This run uses the ASAP7 PDK with modified .lib files. The gates' delay, capacitance and power values were changed, so the results differ from those of the original ASAP7. The other PDK files (.lef, .gds, wire RC) are unchanged.

**config.mk**
```make
export PLATFORM = asap7
export DESIGN_NAME = prog_loader_flat
export DESIGN_NICKNAME = d
export VERILOG_FILES = /design/src/rtl/prog_loader_pkg.sv /design/src/rtl/prog_loader_if.sv /design/src/rtl/prog_ram.sv /design/src/rtl/prog_loader.sv /design/src/flat_wrapper.sv
export SDC_FILE = /design/constraint.sdc
export NUM_CORES = 2
export LEC_CHECK = 0
export ABC_AREA = 1
export BC_NLDM_LIB_FILES = /design/modified/asap7sc7p5t_AO_RVT_FF_nldm_211120.lib /design/modified/asap7sc7p5t_INVBUF_RVT_FF_nldm_220122.lib /design/modified/asap7sc7p5t_OA_RVT_FF_nldm_211120.lib /design/modified/asap7sc7p5t_SIMPLE_RVT_FF_nldm_211120.lib /design/modified/asap7sc7p5t_SEQ_RVT_FF_nldm_220123.lib
export CAP_MARGIN = 20
export CORE_MARGIN = 1.2
export CORE_UTILIZATION = 35
export CORNER = BC
export DETAILED_ROUTE_END_ITERATION = 16
export DONT_BUFFER_PORTS = 1
export GPL_TIMING_DRIVEN = 0
export HOLD_SLACK_MARGIN = 3.0
export PLACE_DENSITY = 0.57
export SKIP_CTS_REPAIR_TIMING = 1
export SYNTH_ARGS = -nofsm -noshare
export SYNTH_HDL_FRONTEND = slang
export SYNTH_SLANG_ARGS = --single-unit
```
**constraint.sdc**
```tcl
# times in ps, capacitances in fF
create_clock -name clk -period 320 [get_ports clk]
set_clock_uncertainty 5 [all_clocks]
set_input_delay 16 -clock clk [delete_from_list [all_inputs] [get_ports clk]]
set_output_delay 16 -clock clk [all_outputs]
set_load 2 [all_outputs]
```
**src/rtl/prog_loader_pkg.sv**
```systemverilog
// Shared definitions for the program loader: frame marker, FSM states and
// length-byte decoding.
package prog_loader_pkg;

  localparam logic [7:0] SYNC_BYTE = 8'hA5;

  typedef enum logic [2:0] {
    StIdle,
    StLen,
    StData,
    StCsum,
    StCheck,
    StDone,
    StErr
  } state_e;

  // A length byte of 0 encodes a full 256-byte program.
  function automatic logic [8:0] decode_len(input logic [7:0] len_byte);
    return (len_byte == 8'd0) ? 9'd256 : {1'b0, len_byte};
  endfunction

endpackage

```
**src/rtl/prog_loader_if.sv**
```systemverilog
// Valid/ready byte stream carrying program frames into the loader.
interface prog_loader_if;
  logic [7:0] rx_data;
  logic       rx_valid;
  logic       rx_ready;

  modport master (output rx_data, output rx_valid, input rx_ready);
  modport slave  (input rx_data, input rx_valid, output rx_ready);
endinterface

```
**src/rtl/prog_ram.sv**
```systemverilog
// Instruction store: one synchronous write port, one asynchronous read port.
// No reset; contents are undefined after power-up.
module prog_ram #(
  parameter int unsigned ADDR_W = 8,
  parameter int unsigned DATA_W = 8
) (
  input  logic              clk,
  input  logic              i_we,
  input  logic [ADDR_W-1:0] i_waddr,
  input  logic [DATA_W-1:0] i_wdata,
  input  logic [ADDR_W-1:0] i_raddr,
  output logic [DATA_W-1:0] o_rdata
);

  logic [DATA_W-1:0] r_mem [2**ADDR_W];

  always_ff @(posedge clk) begin
    if (i_we) begin
      r_mem[i_waddr] <= i_wdata;
    end
  end

  assign o_rdata = r_mem[i_raddr];

endmodule

```
**src/rtl/prog_loader.sv**
```systemverilog
// Framed byte-stream loader: stores a checksummed program into the
// instruction RAM and holds the CPU in reset until a valid frame has landed.
module prog_loader #(
  parameter int unsigned ADDR_W    = 8,
  parameter int unsigned DATA_W    = 8,
  parameter logic [7:0]  SYNC_BYTE = prog_loader_pkg::SYNC_BYTE
) (
  input  logic              clk,
  input  logic              reset_n,
  prog_loader_if.slave      rx,
  input  logic [ADDR_W-1:0] i_rd_addr,
  output logic [DATA_W-1:0] o_rd_instr,
  output logic              o_cpu_reset,
  output logic              o_load_done,
  output logic              o_load_err,
  output logic [ADDR_W:0]   o_prog_len
);
  import prog_loader_pkg::*;

  localparam logic [ADDR_W:0] IDX_ONE = 1;

  state_e          r_state;
  logic            r_rx_ready;
  logic            r_cpu_reset;
  logic            r_load_done;
  logic            r_load_err;
  logic [ADDR_W:0] r_prog_len;
  // One bit wider than the address so a 256-byte frame ends without wrapping.
  logic [ADDR_W:0] r_idx;
  logic [7:0]      r_sum;

  logic            w_xfer;
  logic            w_sync;
  logic            w_last;
  logic            w_we;
  logic [7:0]      w_sum_next;

  assign w_xfer     = rx.rx_valid && r_rx_ready;
  assign w_sync     = (rx.rx_data == SYNC_BYTE);
  assign w_last     = ((r_idx + IDX_ONE) == r_prog_len);
  assign w_we       = (r_state == StData) && w_xfer;
  assign w_sum_next = r_sum + rx.rx_data;

  always_ff @(posedge clk or negedge reset_n) begin
    if (!reset_n) begin
      r_state     <= StIdle;
      r_rx_ready  <= 1'b1;
      r_cpu_reset <= 1'b1;
      r_load_done <= 1'b0;
      r_load_err  <= 1'b0;
      r_prog_len  <= '0;
      r_idx       <= '0;
      r_sum       <= '0;
    end else begin
      unique case (r_state)
        StIdle: begin
          if (w_xfer && w_sync) r_state <= StLen;
        end
        StLen: begin
          if (w_xfer) begin
            r_prog_len <= decode_len(rx.rx_data);
            r_idx      <= '0;
            r_sum      <= '0;
            r_state    <= StData;
          end
        end
        StData: begin
          if (w_xfer) begin
            r_idx <= r_idx + IDX_ONE;
            r_sum <= w_sum_next;
            if (w_last) r_state <= StCsum;
          end
        end
        StCsum: begin
          if (w_xfer) begin
            r_sum      <= w_sum_next;
            r_state    <= StCheck;
            r_rx_ready <= 1'b0;
          end
        end
        StCheck: begin
          r_rx_ready <= 1'b1;
          if (r_sum == 8'd0) begin
            r_state     <= StDone;
            r_cpu_reset <= 1'b0;
            r_load_done <= 1'b1;
          end else begin
            r_state    <= StErr;
            r_load_err <= 1'b1;
          end
        end
        StDone, StErr: begin
          // Reassert CPU reset before any RAM byte of the new frame is written.
          if (w_xfer && w_sync) begin
            r_state     <= StLen;
            r_cpu_reset <= 1'b1;
            r_load_done <= 1'b0;
            r_load_err  <= 1'b0;
          end
        end
        default: r_state <= StIdle;
      endcase
    end
  end

  prog_ram #(
    .ADDR_W (ADDR_W),
    .DATA_W (DATA_W)
  ) u_prog_ram (
    .clk     (clk),
    .i_we    (w_we),
    .i_waddr (r_idx[ADDR_W-1:0]),
    .i_wdata (rx.rx_data),
    .i_raddr (i_rd_addr),
    .o_rdata (o_rd_instr)
  );

  assign rx.rx_ready  = r_rx_ready;
  assign o_cpu_reset  = r_cpu_reset;
  assign o_load_done  = r_load_done;
  assign o_load_err   = r_load_err;
  assign o_prog_len   = r_prog_len;

endmodule

```
**src/flat_wrapper.sv**
```systemverilog
// flat-port wrapper written by rule: the top's interface ports become plain ports
module prog_loader_flat import prog_loader_pkg::*;
#(
  parameter int unsigned ADDR_W    = 8,
  parameter int unsigned DATA_W    = 8,
  parameter logic [7:0]  SYNC_BYTE = prog_loader_pkg::SYNC_BYTE
)
  (clk, reset_n, i_rd_addr, o_rd_instr, o_cpu_reset, o_load_done, o_load_err, o_prog_len, rx_rx_data, rx_rx_valid, rx_rx_ready);
  prog_loader_if rx_i ();
  input  logic clk;
  input  logic reset_n;
  input  logic [ADDR_W-1:0] i_rd_addr;
  output logic [DATA_W-1:0] o_rd_instr;
  output logic o_cpu_reset;
  output logic o_load_done;
  output logic o_load_err;
  output logic [ADDR_W:0] o_prog_len;
  input wire logic [$bits(rx_i.rx_data)-1:0] rx_rx_data;
  input wire logic [$bits(rx_i.rx_valid)-1:0] rx_rx_valid;
  output wire logic [$bits(rx_i.rx_ready)-1:0] rx_rx_ready;
  assign rx_i.rx_data = rx_rx_data;
  assign rx_i.rx_valid = rx_rx_valid;
  assign rx_rx_ready = rx_i.rx_ready;
  prog_loader #(.ADDR_W(ADDR_W), .DATA_W(DATA_W), .SYNC_BYTE(SYNC_BYTE)) u_core (.clk(clk), .reset_n(reset_n), .rx(rx_i), .i_rd_addr(i_rd_addr), .o_rd_instr(o_rd_instr), .o_cpu_reset(o_cpu_reset), .o_load_done(o_load_done), .o_load_err(o_load_err), .o_prog_len(o_prog_len));
endmodule
```
**asap7_excerpts/config.mk**
```make
# From asap7/config.mk (excerpt)
# The design's config.mk overrides what is set with ?=.
export DONT_USE_CELLS          = *x1p*_ASAP7* *xp*_ASAP7*
export DONT_USE_CELLS          += SDF* ICG*
export IO_PLACER_H             ?= M4
export IO_PLACER_V             ?= M5
export MIN_ROUTING_LAYER       ?= M2
export MIN_CLK_ROUTING_LAYER   ?= M4
export MAX_ROUTING_LAYER       ?= M7
```
**asap7_excerpts/tech.lef**
```lef
# From asap7/lef/asap7_tech_1x_201209.lef (excerpt)
LAYER M2
  TYPE ROUTING ;
  DIRECTION HORIZONTAL ;
  WIDTH 0.018 ;
  PITCH 0.045 0.036 ;
END M2
LAYER M3
  TYPE ROUTING ;
  DIRECTION VERTICAL ;
  PITCH 0.036 ;
  WIDTH 0.018 ;
END M3
LAYER M4
  TYPE ROUTING ;
  DIRECTION HORIZONTAL ;
  PITCH 0.048 ;
  WIDTH 0.024 ;
END M4
LAYER M5
  TYPE ROUTING ;
  DIRECTION VERTICAL ;
  PITCH 0.048 ;
  WIDTH 0.024 ;
END M5
LAYER M6
  TYPE ROUTING ;
  DIRECTION HORIZONTAL ;
  PITCH 0.064 ;
  WIDTH 0.032 ;
END M6
LAYER M7
  TYPE ROUTING ;
  DIRECTION VERTICAL ;
  PITCH 0.064 ;
  WIDTH 0.032 ;
  TYPE ROUTING ;
  DIRECTION VERTICAL ;
END M7
# From asap7/lef/asap7sc7p5t_28_R_1x_220121a.lef (excerpt)
SITE asap7sc7p5t
  CLASS CORE ;
  SIZE 0.054 BY 0.270 ;
END asap7sc7p5t
```
**asap7_excerpts/setRC.tcl**
```tcl
# From asap7/setRC.tcl (excerpt)
# Resistance in kohm and capacitance in fF, per um of wire. Final timing uses extracted values instead.
set_layer_rc -layer M2 -resistance 4.62311E-02 -capacitance 1.84542E-01
set_layer_rc -layer M3 -resistance 3.63251E-02 -capacitance 1.53955E-01
set_layer_rc -layer M4 -resistance 2.03083E-02 -capacitance 1.89434E-01
set_layer_rc -layer M5 -resistance 1.93005E-02 -capacitance 1.71593E-01
set_layer_rc -layer M6 -resistance 1.18619E-02 -capacitance 1.76146E-01
set_layer_rc -layer M7 -resistance 1.25311E-02 -capacitance 1.47030E-01
set_wire_rc -signal -resistance 3.23151E-02 -capacitance 1.73323E-01
set_wire_rc -clock -resistance 5.13971E-02 -capacitance 1.44549E-01
```
**asap7_excerpts/modified/cells.lib**
```liberty
/* modified .lib: these are not the original PDK's values */
/* Excerpt of the modified library that the flow read. It holds, for a selection of cell families,
   the type with the most total area after synthesis. It also covers part of the worst setup path
   after synthesis. Delay tables are given for some arcs of that path, cut to the rows and columns
   near its slews and loads. Of an arc's conditions, only those that set its delay on the path are
   kept. Further tables are examples, with their first few index points only. All files have the
   units and conditions of the first. Everything else is left out. */
/* /design/modified/asap7sc7p5t_AO_RVT_FF_nldm_211120.lib (modified) */
library (asap7sc7p5t_AO_RVT_FF_nldm_211120) {
  delay_model : table_lookup;
  capacitive_load_unit (1,ff);
  leakage_power_unit : "1pW";
  time_unit : "1ps";
  voltage_unit : "1V";
  nom_voltage : 0.77;
  lu_table_template (delay_template_7x7_x1) {
    variable_1 : input_net_transition;
    variable_2 : total_output_net_capacitance;
  }
  power_lut_template (power_template_7x7_x1) {
    variable_1 : input_transition_time;
    variable_2 : total_output_net_capacitance;
  }
  cell (AO21x1_ASAP7_75t_R) {
    area : 0.08748;
    leakage_power () {
      value : 28.7053;
    }
    pin (Y) {
      direction : output;
      function : "(A1 * A2) + (B)";
      max_capacitance : 46.08;
      internal_power () {
        related_pin : "B";
        when : "(!A1 * !A2)";
        rise_power (power_template_7x7_x1) {
          index_1 ("5, 10");
          index_2 ("0.72, 1.44");
          values ( \
            "0.11958, 0.125206", \
            "0.113839, 0.118468" \
          );
        }
      }
    }
    pin (A1) {
      direction : input;
      capacitance : 0.607608;
    }
    pin (A2) {
      direction : input;
      capacitance : 0.62149;
    }
    pin (B) {
      direction : input;
      capacitance : 0.621774;
    }
  }
  cell (AO21x2_ASAP7_75t_R) {
    area : 0.10206;
    pin (Y) {
      direction : output;
      function : "(A1 * A2) + (B)";
      max_capacitance : 92.16;
      timing () {
        related_pin : "B";
        timing_sense : positive_unate;
        timing_type : combinational;
        when : "(!A1 * A2)";
        cell_fall (delay_template_7x7_x1) {
          index_1 ("10, 20");
          index_2 ("1.44, 2.88, 5.76");
          values ( \
            "31.468, 35.5301, 42.2551", \
            "35.1345, 39.1686, 45.8788" \
          );
        }
      }
    }
    pin (A1) {
      direction : input;
      capacitance : 0.607242;
    }
    pin (A2) {
      direction : input;
      capacitance : 0.622847;
    }
    pin (B) {
      direction : input;
      capacitance : 0.623095;
    }
  }
}
/* /design/modified/asap7sc7p5t_INVBUF_RVT_FF_nldm_220122.lib (modified) */
library (asap7sc7p5t_INVBUF_RVT_FF_nldm_211120) {
  lu_table_template (delay_template_7x7_x1) {
    variable_1 : input_net_transition;
    variable_2 : total_output_net_capacitance;
  }
  cell (BUFx12f_ASAP7_75t_R) {
    area : 0.26244;
    pin (Y) {
      direction : output;
      function : "A";
      max_capacitance : 368.64;
      timing () {
        related_pin : "A";
        timing_sense : positive_unate;
        timing_type : combinational;
        cell_rise (delay_template_7x7_x1) {
          index_1 ("10, 20");
          index_2 ("5.76, 11.52, 23.04");
          values ( \
            "15.0178, 17.1143, 20.744", \
            "17.8295, 19.9502, 23.5952" \
          );
        }
      }
    }
    pin (A) {
      direction : input;
      capacitance : 2.93998;
    }
  }
  cell (BUFx2_ASAP7_75t_R) {
    area : 0.0729;
    leakage_power () {
      value : 41.7497;
    }
    pin (Y) {
      direction : output;
      function : "A";
      max_capacitance : 92.16;
    }
    pin (A) {
      direction : input;
      capacitance : 0.652057;
    }
  }
  cell (INVx1_ASAP7_75t_R) {
    area : 0.04374;
    leakage_power () {
      value : 23.8098;
    }
    pin (Y) {
      direction : output;
      function : "!A";
      max_capacitance : 46.08;
    }
    pin (A) {
      direction : input;
      capacitance : 0.629019;
    }
  }
  cell (INVx4_ASAP7_75t_R) {
    area : 0.08748;
    pin (Y) {
      direction : output;
      function : "!A";
      max_capacitance : 184.32;
      timing () {
        related_pin : "A";
        timing_sense : negative_unate;
        timing_type : combinational;
        cell_fall (delay_template_7x7_x1) {
          index_1 ("40, 80, 160");
          index_2 ("2.88, 5.76");
          values ( \
            "11.6871, 16.6675", \
            "14.4594, 21.0319", \
            "17.3272, 26.1526" \
          );
        }
      }
    }
    pin (A) {
      direction : input;
      capacitance : 2.38584;
    }
  }
}
/* /design/modified/asap7sc7p5t_OA_RVT_FF_nldm_211120.lib (modified) */
library (asap7sc7p5t_OA_RVT_FF_nldm_211120) {
  lu_table_template (delay_template_7x7_x1) {
    variable_1 : input_net_transition;
    variable_2 : total_output_net_capacitance;
  }
  cell (OA21x2_ASAP7_75t_R) {
    area : 0.10206;
    leakage_power () {
      value : 40.2536;
    }
    pin (Y) {
      direction : output;
      function : "(A1 * B) + (A2 * B)";
      max_capacitance : 92.16;
      timing () {
        related_pin : "A1";
        timing_sense : positive_unate;
        timing_type : combinational;
        cell_rise (delay_template_7x7_x1) {
          index_1 ("5, 10");
          index_2 ("1.44, 2.88");
          values ( \
            "13.7287, 15.95", \
            "15.0115, 17.2333" \
          );
        }
      }
    }
    pin (A1) {
      direction : input;
      capacitance : 0.643091;
    }
    pin (A2) {
      direction : input;
      capacitance : 0.67443;
    }
    pin (B) {
      direction : input;
      capacitance : 0.661774;
    }
  }
}
/* /design/modified/asap7sc7p5t_SIMPLE_RVT_FF_nldm_211120.lib (modified) */
library (asap7sc7p5t_SIMPLE_RVT_FF_nldm_250407) {
  lu_table_template (delay_template_7x7) {
    variable_1 : input_net_transition;
    variable_2 : total_output_net_capacitance;
  }
  power_lut_template (power_template_7x7) {
    variable_1 : input_transition_time;
    variable_2 : total_output_net_capacitance;
  }
  cell (AND3x1_ASAP7_75t_R) {
    area : 0.08748;
    cell_leakage_power : 38.6894;
    leakage_power () {
      value : 38.6894;
    }
    pin (Y) {
      direction : output;
      function : "(A * B * C)";
      max_capacitance : 46.08;
    }
    pin (A) {
      direction : input;
      capacitance : 0.561857;
    }
    pin (B) {
      direction : input;
      capacitance : 0.526704;
    }
    pin (C) {
      direction : input;
      capacitance : 0.555059;
    }
  }
  cell (AND3x4_ASAP7_75t_R) {
    area : 0.20412;
    pin (Y) {
      direction : output;
      function : "(A * B * C)";
      max_capacitance : 184.32;
      timing () {
        related_pin : "B";
        timing_sense : positive_unate;
        timing_type : combinational;
        cell_rise (delay_template_7x7) {
          index_1 ("20, 40");
          index_2 ("2.88, 5.76, 11.52");
          values ( \
            "23.5079, 26.4497, 31.3484", \
            "26.7587, 29.7602, 34.7476" \
          );
        }
      }
    }
    pin (A) {
      direction : input;
      capacitance : 0.933324;
    }
    pin (B) {
      direction : input;
      capacitance : 0.895011;
    }
    pin (C) {
      direction : input;
      capacitance : 0.925523;
    }
  }
  cell (FAx1_ASAP7_75t_R) {
    area : 0.20412;
    cell_leakage_power : 52.3548;
    leakage_power () {
      value : 52.3548;
    }
    pin (CON) {
      direction : output;
      function : "(!A * !B) + (!A * !CI) + (!B * !CI)";
      max_capacitance : 46.08;
      timing () {
        related_pin : "A";
        timing_sense : negative_unate;
        timing_type : combinational;
        cell_rise (delay_template_7x7) {
          index_1 ("5, 10");
          index_2 ("0.72, 1.44, 2.88");
          values ( \
            "18.2599, 23.1738, 32.8935", \
            "20.0205, 24.9509, 34.6995" \
          );
        }
      }
    }
    pin (SN) {
      direction : output;
      function : "(A * B * !CI) + (A * !B * CI) + (!A * B * CI) + (!A * !B * !CI)";
      max_capacitance : 46.08;
    }
    pin (A) {
      direction : input;
      capacitance : 1.94112;
    }
    pin (B) {
      direction : input;
      capacitance : 2.12988;
    }
    pin (CI) {
      direction : input;
      capacitance : 1.56873;
    }
  }
  cell (NAND2x1_ASAP7_75t_R) {
    area : 0.08748;
    cell_leakage_power : 27.0184;
    leakage_power () {
      value : 27.0184;
    }
    pin (Y) {
      direction : output;
      function : "(!A) + (!B)";
      max_capacitance : 46.08;
      timing () {
        related_pin : "A";
        timing_sense : negative_unate;
        timing_type : combinational;
        cell_rise (delay_template_7x7) {
          index_1 ("5, 10, 20");
          index_2 ("0.72, 1.44");
          values ( \
            "12.0202, 15.1237", \
            "14.5607, 17.6827", \
            "19.0562, 22.7709" \
          );
        }
      }
    }
    pin (A) {
      direction : input;
      capacitance : 0.992662;
    }
    pin (B) {
      direction : input;
      capacitance : 0.994106;
    }
  }
  cell (NOR2x1_ASAP7_75t_R) {
    area : 0.08748;
    cell_leakage_power : 17.8904;
    leakage_power () {
      value : 17.8904;
    }
    pin (Y) {
      direction : output;
      function : "(!A * !B)";
      max_capacitance : 46.08;
      timing () {
        related_pin : "B";
        timing_sense : negative_unate;
        timing_type : combinational;
        cell_fall (delay_template_7x7) {
          index_1 ("5, 10, 20");
          index_2 ("0.72, 1.44, 2.88");
          values ( \
            "5.47636, 7.20858, 10.5079", \
            "6.73905, 8.6187, 11.9502", \
            "8.36978, 10.8552, 14.8298" \
          );
        }
      }
      internal_power () {
        related_pin : "B";
        rise_power (power_template_7x7) {
          index_1 ("5, 10, 20");
          index_2 ("0.72, 1.44");
          values ( \
            "0.606088, 0.620095", \
            "0.590515, 0.602131", \
            "0.587763, 0.593657" \
          );
        }
      }
    }
    pin (A) {
      direction : input;
      capacitance : 0.849763;
    }
    pin (B) {
      direction : input;
      capacitance : 0.861268;
    }
  }
  cell (OR4x1_ASAP7_75t_R) {
    area : 0.10206;
    cell_leakage_power : 31.4134;
    leakage_power () {
      value : 31.4134;
    }
    pin (Y) {
      direction : output;
      function : "(A) + (B) + (C) + (D)";
      max_capacitance : 46.08;
      timing () {
        related_pin : "A";
        timing_sense : positive_unate;
        timing_type : combinational;
        cell_rise (delay_template_7x7) {
          index_1 ("5, 10, 20");
          index_2 ("0.72, 1.44, 2.88");
          values ( \
            "16.0099, 19.3155, 25.5149", \
            "18.2974, 21.607, 27.8245", \
            "21.4507, 24.8263, 31.0967" \
          );
        }
      }
    }
    pin (A) {
      direction : input;
      capacitance : 0.742331;
    }
    pin (B) {
      direction : input;
      capacitance : 0.693419;
    }
    pin (C) {
      direction : input;
      capacitance : 0.691937;
    }
    pin (D) {
      direction : input;
      capacitance : 0.712401;
    }
  }
  cell (TIEHIx1_ASAP7_75t_R) {
    area : 0.04374;
    cell_leakage_power : 0.484314;
    leakage_power () {
      value : 0.484314;
    }
    pin (H) {
      direction : output;
      function : "1";
    }
  }
  cell (XOR2x2_ASAP7_75t_R) {
    area : 0.16038;
    cell_leakage_power : 66.2424;
    leakage_power () {
      value : 66.2424;
    }
    pin (Y) {
      direction : output;
      function : "(A * !B) + (!A * B)";
      max_capacitance : 92.16;
      timing () {
        related_pin : "A";
        timing_sense : non_unate;
        timing_type : combinational;
        cell_rise (delay_template_7x7) {
          index_1 ("5, 10, 20");
          index_2 ("1.44, 2.88");
          values ( \
            "29.3386, 32.6221", \
            "31.2022, 34.491", \
            "34.4434, 37.7349" \
          );
        }
      }
    }
    pin (A) {
      direction : input;
      capacitance : 0.886285;
    }
    pin (B) {
      direction : input;
      capacitance : 0.962749;
    }
  }
}
/* /design/modified/asap7sc7p5t_SEQ_RVT_FF_nldm_220123.lib (modified) */
library (asap7sc7p5t_SEQ_RVT_FF_nldm_220123) {
  lu_table_template (delay_template_7x7) {
    variable_1 : input_net_transition;
    variable_2 : total_output_net_capacitance;
  }
  power_lut_template (passive_power_template_7x1) {
    variable_1 : input_transition_time;
  }
  cell (DFFASRHQNx1_ASAP7_75t_R) {
    area : 0.37908;
    pin (QN) {
      direction : output;
      function : "IQN";
      max_capacitance : 46.08;
      timing () {
        related_pin : "CLK";
        timing_sense : non_unate;
        timing_type : rising_edge;
        cell_rise (delay_template_7x7) {
          index_1 ("5, 10");
          index_2 ("2.88, 5.76, 11.52, 23.04");
          values ( \
            "72.2364, 87.3341, 113.016, 161.039", \
            "74.6201, 89.7147, 115.455, 163.374" \
          );
        }
      }
    }
    pin (CLK) {
      direction : input;
      capacitance : 0.467931;
    }
    pin (D) {
      direction : input;
      capacitance : 0.579789;
    }
    pin (RESETN) {
      direction : input;
      capacitance : 0.746705;
    }
    pin (SETN) {
      direction : input;
      capacitance : 1.08295;
    }
    ff (IQN,IQNN) {
      clear : "!SETN";
      clocked_on : "CLK";
      next_state : "!D";
      preset : "!RESETN";
    }
  }
  cell (DFFHQNx1_ASAP7_75t_R) {
    area : 0.2916;
    leakage_power () {
      value : 76.856;
    }
    pin (QN) {
      direction : output;
      function : "IQN";
      max_capacitance : 46.08;
    }
    pin (CLK) {
      direction : input;
      capacitance : 0.485469;
      internal_power () {
        when : "(!D * !QN)";
        fall_power (passive_power_template_7x1) {
          index_1 ("5, 10");
          values ( \
            "1.06571, 1.05711" \
          );
        }
      }
    }
    pin (D) {
      direction : input;
      capacitance : 0.577855;
    }
    ff (IQN,IQNN) {
      clocked_on : "CLK";
      next_state : "!D";
    }
  }
}
```
# results with the modified .lib
; ---- Use of the excerpt's cells after synthesis
[synth_cells_by_type]
columns = cell_type, n, total_area_um2
row1 = DFFHQNx1, 2048, 597.197
row2 = NOR2x1, 2898, 253.517
row3 = AO21x1, 2247, 196.568
row4 = OA21x2, 1357, 138.495
row5 = BUFx2, 810, 59.049
row6 = AND3x1, 233, 20.383
row7 = INVx1, 374, 16.359
row8 = BUFx12f, 60, 15.746
row9 = AO21x2, 126, 12.860
row10 = DFFASRHQNx1, 33, 12.510
row11 = NAND2x1, 52, 4.549
row12 = XOR2x2, 8, 1.283
row13 = FAx1, 3, 0.612
row14 = AND3x4, 2, 0.408
row15 = OR4x1, 1, 0.102
row16 = INVx4, 1, 0.087
row17 = TIEHIx1, 1, 0.044
row18 = types not in the excerpt (23), 1426, 166.416
row19 = total, 11680, 1496.185

; ---- Worst setup path after synthesis, arc by arc
; Ideal clock, no wire load.
[synth_path_start]
path_type = register to register
launch_clock_arrival_ps = 0.0
[synth_arcs]
columns = cell_type, pins, edges, in_slew_ps, fanout, output_load_fF, arc_delay_ps
row1 = DFFASRHQNx1, CLK to QN, rise to rise, 0.0, 7, 6.60, 88.7
row2 = INVx4, A to Y, rise to fall, 75.8, 3, 3.24, 15.0
row3 = NOR2x2, B to Y, fall to rise, 21.6, 7, 4.71, 14.5
row4 = AND3x4, B to Y, rise to rise, 24.2, 3, 3.28, 24.6
row5 = BUFx6f, A to Y, rise to rise, 11.8, 10, 6.55, 17.3
row6 = AND3x4, A to Y, rise to rise, 11.3, 7, 10.55, 27.6
row7 = BUFx6f, A to Y, rise to rise, 22.9, 10, 6.04, 19.9
row8 = AND3x1, A to Y, rise to rise, 11.1, 1, 1.51, 20.4
row9 = BUFx6f, A to Y, rise to rise, 14.0, 7, 8.11, 18.8
row10 = BUFx12f, A to Y, rise to rise, 13.1, 10, 6.70, 16.2
row11 = NOR2x1, B to Y, rise to fall, 8.7, 1, 0.62, 6.2
row12 = AO21x2, B to Y, fall to fall, 12.5, 1, 0.58, 30.0
[synth_capture]
arrival_ps = 299.2
required_time_ps = 297.9
slack_ps = -1.2

# results with the modified .lib
==> impl_results.rst <==
.. list-table::
   :header-rows: 1

   * - Metric
     - Value
   * - CTS buffer count
     - approximately 110
   * - Number of failing hold endpoints at the final stage
     - 0
   * - Cell types occupying the most area after synthesis
     - DFFHQNx1_ASAP7_75t_R 40%, NOR2x1_ASAP7_75t_R 17%, AO21x1_ASAP7_75t_R 13%, OA21x2_ASAP7_75t_R 9.3%, OAI21x1_ASAP7_75t_R 6.0%
   * - Routed Antenna Nets
     - 0
   * - CTS H-tree lvls
     - 3
   * - Remaining Overflow, GRT
     - 0
   * - Dominant cell type by area after synthesis
     - DFFHQNx1_ASAP7_75t_R
   * - Area growth, synth to finish
     - 8.303%
   * - Detailed-placement wirelength estimate
     - approximately 55000 um
   * - Slew Limit Fails
     - 0
   * - Library cell contributing the largest single delay on the critical path
     - BUFx3_ASAP7_75t_R
   * - Routed wl M3
     - approximately 35000 um
   * - Design Power
     - around 25 mW
   * - Synth unique cells
     - 40
   * - WL/cell
     - ~6.4 um
   * - DRC violation count after routing
     - 0
   * - Buffers added on ports
     - 0
   * - Buffers and inverters on the worst path
     - 4
   * - Number of global-route vias before repair
     - roughly 93000
   * - Number of cells produced by synthesis
     - roughly 12000
   * - Setup tns final
     - -49755 ps
   * - Max Fanout on Critical Path
     - 10
   * - Final design utilization
     - 38.11%
   * - Wl on M2
     - 24250 um
   * - Post-synth ARST share
     - ~1.6%
   * - Max incr delay on CP
     - 49 ps
   * - Peak supply drop
     - around 8000 uV
   * - Required time at the worst-slack endpoint
     - roughly 300 ps
   * - Total Die Area
     - roughly 4600 um2
   * - Violations in the final reports
     - setup timing
   * - Critical Path Sink Type
     - output pin
   * - Clock latency on the worst-skew pair
     - 129 ps
   * - Length in cells of the worst reg-to-reg path
     - 7
   * - Fraction of final layout cells with drive strength greater than 1
     - approximately 29%
   * - Critical path's top delay family
     - buffers and inverters
   * - WHS
     - ~6.5 ps
   * - # setup viols final
     - 1752
   * - Setup slack after layout
     - -93.75 ps
   * - Height of the die
     - between 60 and 70 um
   * - Critical R2R Capture
     - u_core.u_prog_ram.r_mem[204][6]
   * - Cell count after placement
     - about 12000
   * - TritonCTS Sinks
     - ~2100
   * - Drt first-iter violations
     - approximately 3000
   * - Vias
     - around 130k
   * - Worst rel slew slack
     - a little over a third
   * - Reported leakage power
     - about 470 nW
   * - Final clock period utilization by the worst path
     - 129.3%
   * - Yosys synthesis warning count
     - 1
   * - Fin cells
     - 12860
   * - Most frequent CP cell
     - OAI21x1_ASAP7_75t_R
   * - Worst Path Class, Setup
     - in2out
   * - GRT Total Usage
     - roughly a fifth
   * - Summed area of non-filler cells in the final layout
     - roughly 1600 um2
   * - Total of flip-flops plus latches after synthesis
     - approximately 2100
   * - Vias per Instance
     - 10.26
   * - Most common cell in the synthesized netlist
     - NOR2x1_ASAP7_75t_R
   * - Minimum setup slack after placement
     - -151.0 ps
   * - Setup repair after global routing missed its margin
     - yes
   * - Slew @ Worst Pin
     - between 200 and 250 ps
   * - Mapped Avg Cell Area
     - 0.1281 um2
   * - Initial standard-cell utilization of the core
     - 35.19%
   * - Number of antenna diodes
     - 0
   * - Total stage count of the critical path
     - 13
   * - Pin count of the biggest net entering global routing
     - 34
   * - # IOs
     - 40
   * - Critical Path AT
     - between 300 and 400 ps
   * - Top_reg_cell synth
     - DFFHQNx1_ASAP7_75t_R
   * - Time the final worst path needs with I/O delays and setup
     - approximately 410 ps
   * - Final Routed Wirelength
     - about 82000 um
   * - Outcome
     - complete, but fails checks
   * - Clock-pin slew of the registers on the worst-case setup and hold paths
     - 19 ps
   * - Max Clk Rate
     - roughly 2.4 GHz
   * - Slack of the worst reg-to-reg path
     - -73 ps
   * - Top cell type's share of synthesized area
     - about two fifths
   * - Top cell types by occurrence after synthesis
     - 2898 x NOR2x1_ASAP7_75t_R, 2247 x AO21x1_ASAP7_75t_R, 2048 x DFFHQNx1_ASAP7_75t_R
   * - Cell chain of the critical path
     - BUFx2, BUFx2, BUFx3, BUFx3, NOR2x1, OAI21x1, OAI21x1, OAI21x1, OAI21x1, NOR2x1, OAI21x1, NOR2x1, NOR2x1
   * - Final nets
     - 12070
   * - Wire length of the first global-routing pass
     - 97920 um
   * - CTS tree
     - done
   * - Startpoint type of the worst setup path
     - input pin
   * - Cell at the root of the clock tree
     - BUFx16f_ASAP7_75t_R
   * - Launching point of the worst reg2reg path
     - u_core.r_idx[3]
   * - First-pass iteration count of the detailed router
     - 6
   * - Cell Area, Placed
     - about 1500 um2
   * - Type of the most critical hold path
     - in2async
   * - Routability-driven placement congestion ratio
     - about 0.74
   * - M4 wire length
     - between 15000 and 20000 um
   * - Area of the mapped netlist
     - 1496 um2
   * - Floorplan row count
     - approximately 240
   * - Power density over the cells
     - ~16000 nW/um2
   * - Core footprint
     - 4252 um2
   * - Maximum buffer depth of the clock tree
     - 4
   * - Max cap viols
     - 0
   * - Floorplan die width
     - 67.78 um
   * - Sequential element share of the synthesized area
     - 40.75%
[report_power, final]
group          switching [mW]  internal (mW)
clock                    3.88           4.37
combinational            1.98          0.886
sequential                  0           14.1
[cell usage in the layout, fill, tap and decap left out, drive strengths merged, types with 8 or more instances in the layout]
cell type,instances
OA211,50
OAI21,770
INV,419
OAI22,17
AND2,155
DFFASRHQN,33
TIEHI,33
AO21,2373
XOR2,8
NOR3,73
OA21,1357
DFFHQN,2048
NOR2,2899
OA22,11
CKINVDC,9
NAND2,52
AND3,235
BUF,1555
[layout make-up]
| class | count | area (um2) |
|---|---|---|
| tie | 33 | 1.443 |
| tap | 725 | 21.14 |
| inverter | 378 | 16.93 |
| clock inverter | 50 | 6.051 |
| sequential | 2081 | 609.7 |
| timing repair buffer | 260 | 26.51 |
| clock buffer | 142 | 52.66 |
| multi-input combinational | 8034 | 769.9 |
| fill | 20480 | 2631 |
| buffer | 1153 | 116.0 |
[flip-flops by register name, summed over array words and instances (netlist names)]
register,flops
u_core.o_load_done,1
u_core.r_state,3
u_core.u_prog_ram.r_mem,2048
u_core.r_sum,8
u_core.rx.rx_ready,1
u_core.o_prog_len,9
u_core.o_cpu_reset,1
u_core.r_idx,9
u_core.o_load_err,1
[metal layers]
layer | vias to the layer above | GRT usage, % | part of all wire [%]
M1 | 39270 | - | -
M2 | 73880 | 39.33 | 29
M3 | 15340 | 36.65 | 42
M4 | 2965 | 15.50 | 20
M5 | 371 | 9.255 | 7.7
M6 | 41 | 0.1148 | 0.58
M7 | - | 0.1341 | 0.14
[kinds of logic (layout without fill, tap and decap cells)]
logic type,after synthesis,in the layout,synth area share (%)
AO/OA/AOI/OAI,4597,4597,30.07
XOR/XNOR,11,11,0.1179
adder cells (fa/ha/maj),4,4,0.04970
buffers and inverters,1564,1983,8.532
flip-flops,2081,2081,40.75
other,1,33,0.002923
AND/OR/NAND/NOR,3422,3422,20.47
[how the worst max path moves through the flow]
stage | slack, ps | to | start
2_1_floorplan | -1 | u_core.u_prog_ram.r_mem[129][5] | u_core.r_state[2]
3_3_place_gp | -157 | u_core.u_prog_ram.r_mem[213][6] | u_core.r_idx[3]
3_5_place_dp | -151 | u_core.u_prog_ram.r_mem[213][6] | u_core.r_idx[3]
4_1_cts | -157 | u_core.u_prog_ram.r_mem[213][6] | u_core.r_idx[3]
5_1_grt | -65 | o_rd_instr[1] | u_core.u_prog_ram.r_mem[8][1]
6_report | -94 | o_rd_instr[5] | i_rd_addr[0]
[worst reg2reg max path, delay by kind of cell (launching register included)]
| kind | cells | stage delay, ps |
|---|---|---|
| buffers and inverters | 3 | 115 |
| and+or+nand+nor | 3 | 138 |
| DFF | 1 | 73 |
| AOI/OAI and AO/OA | 1 | 35 |
Note: power is estimated with default switching activity, not from simulation.
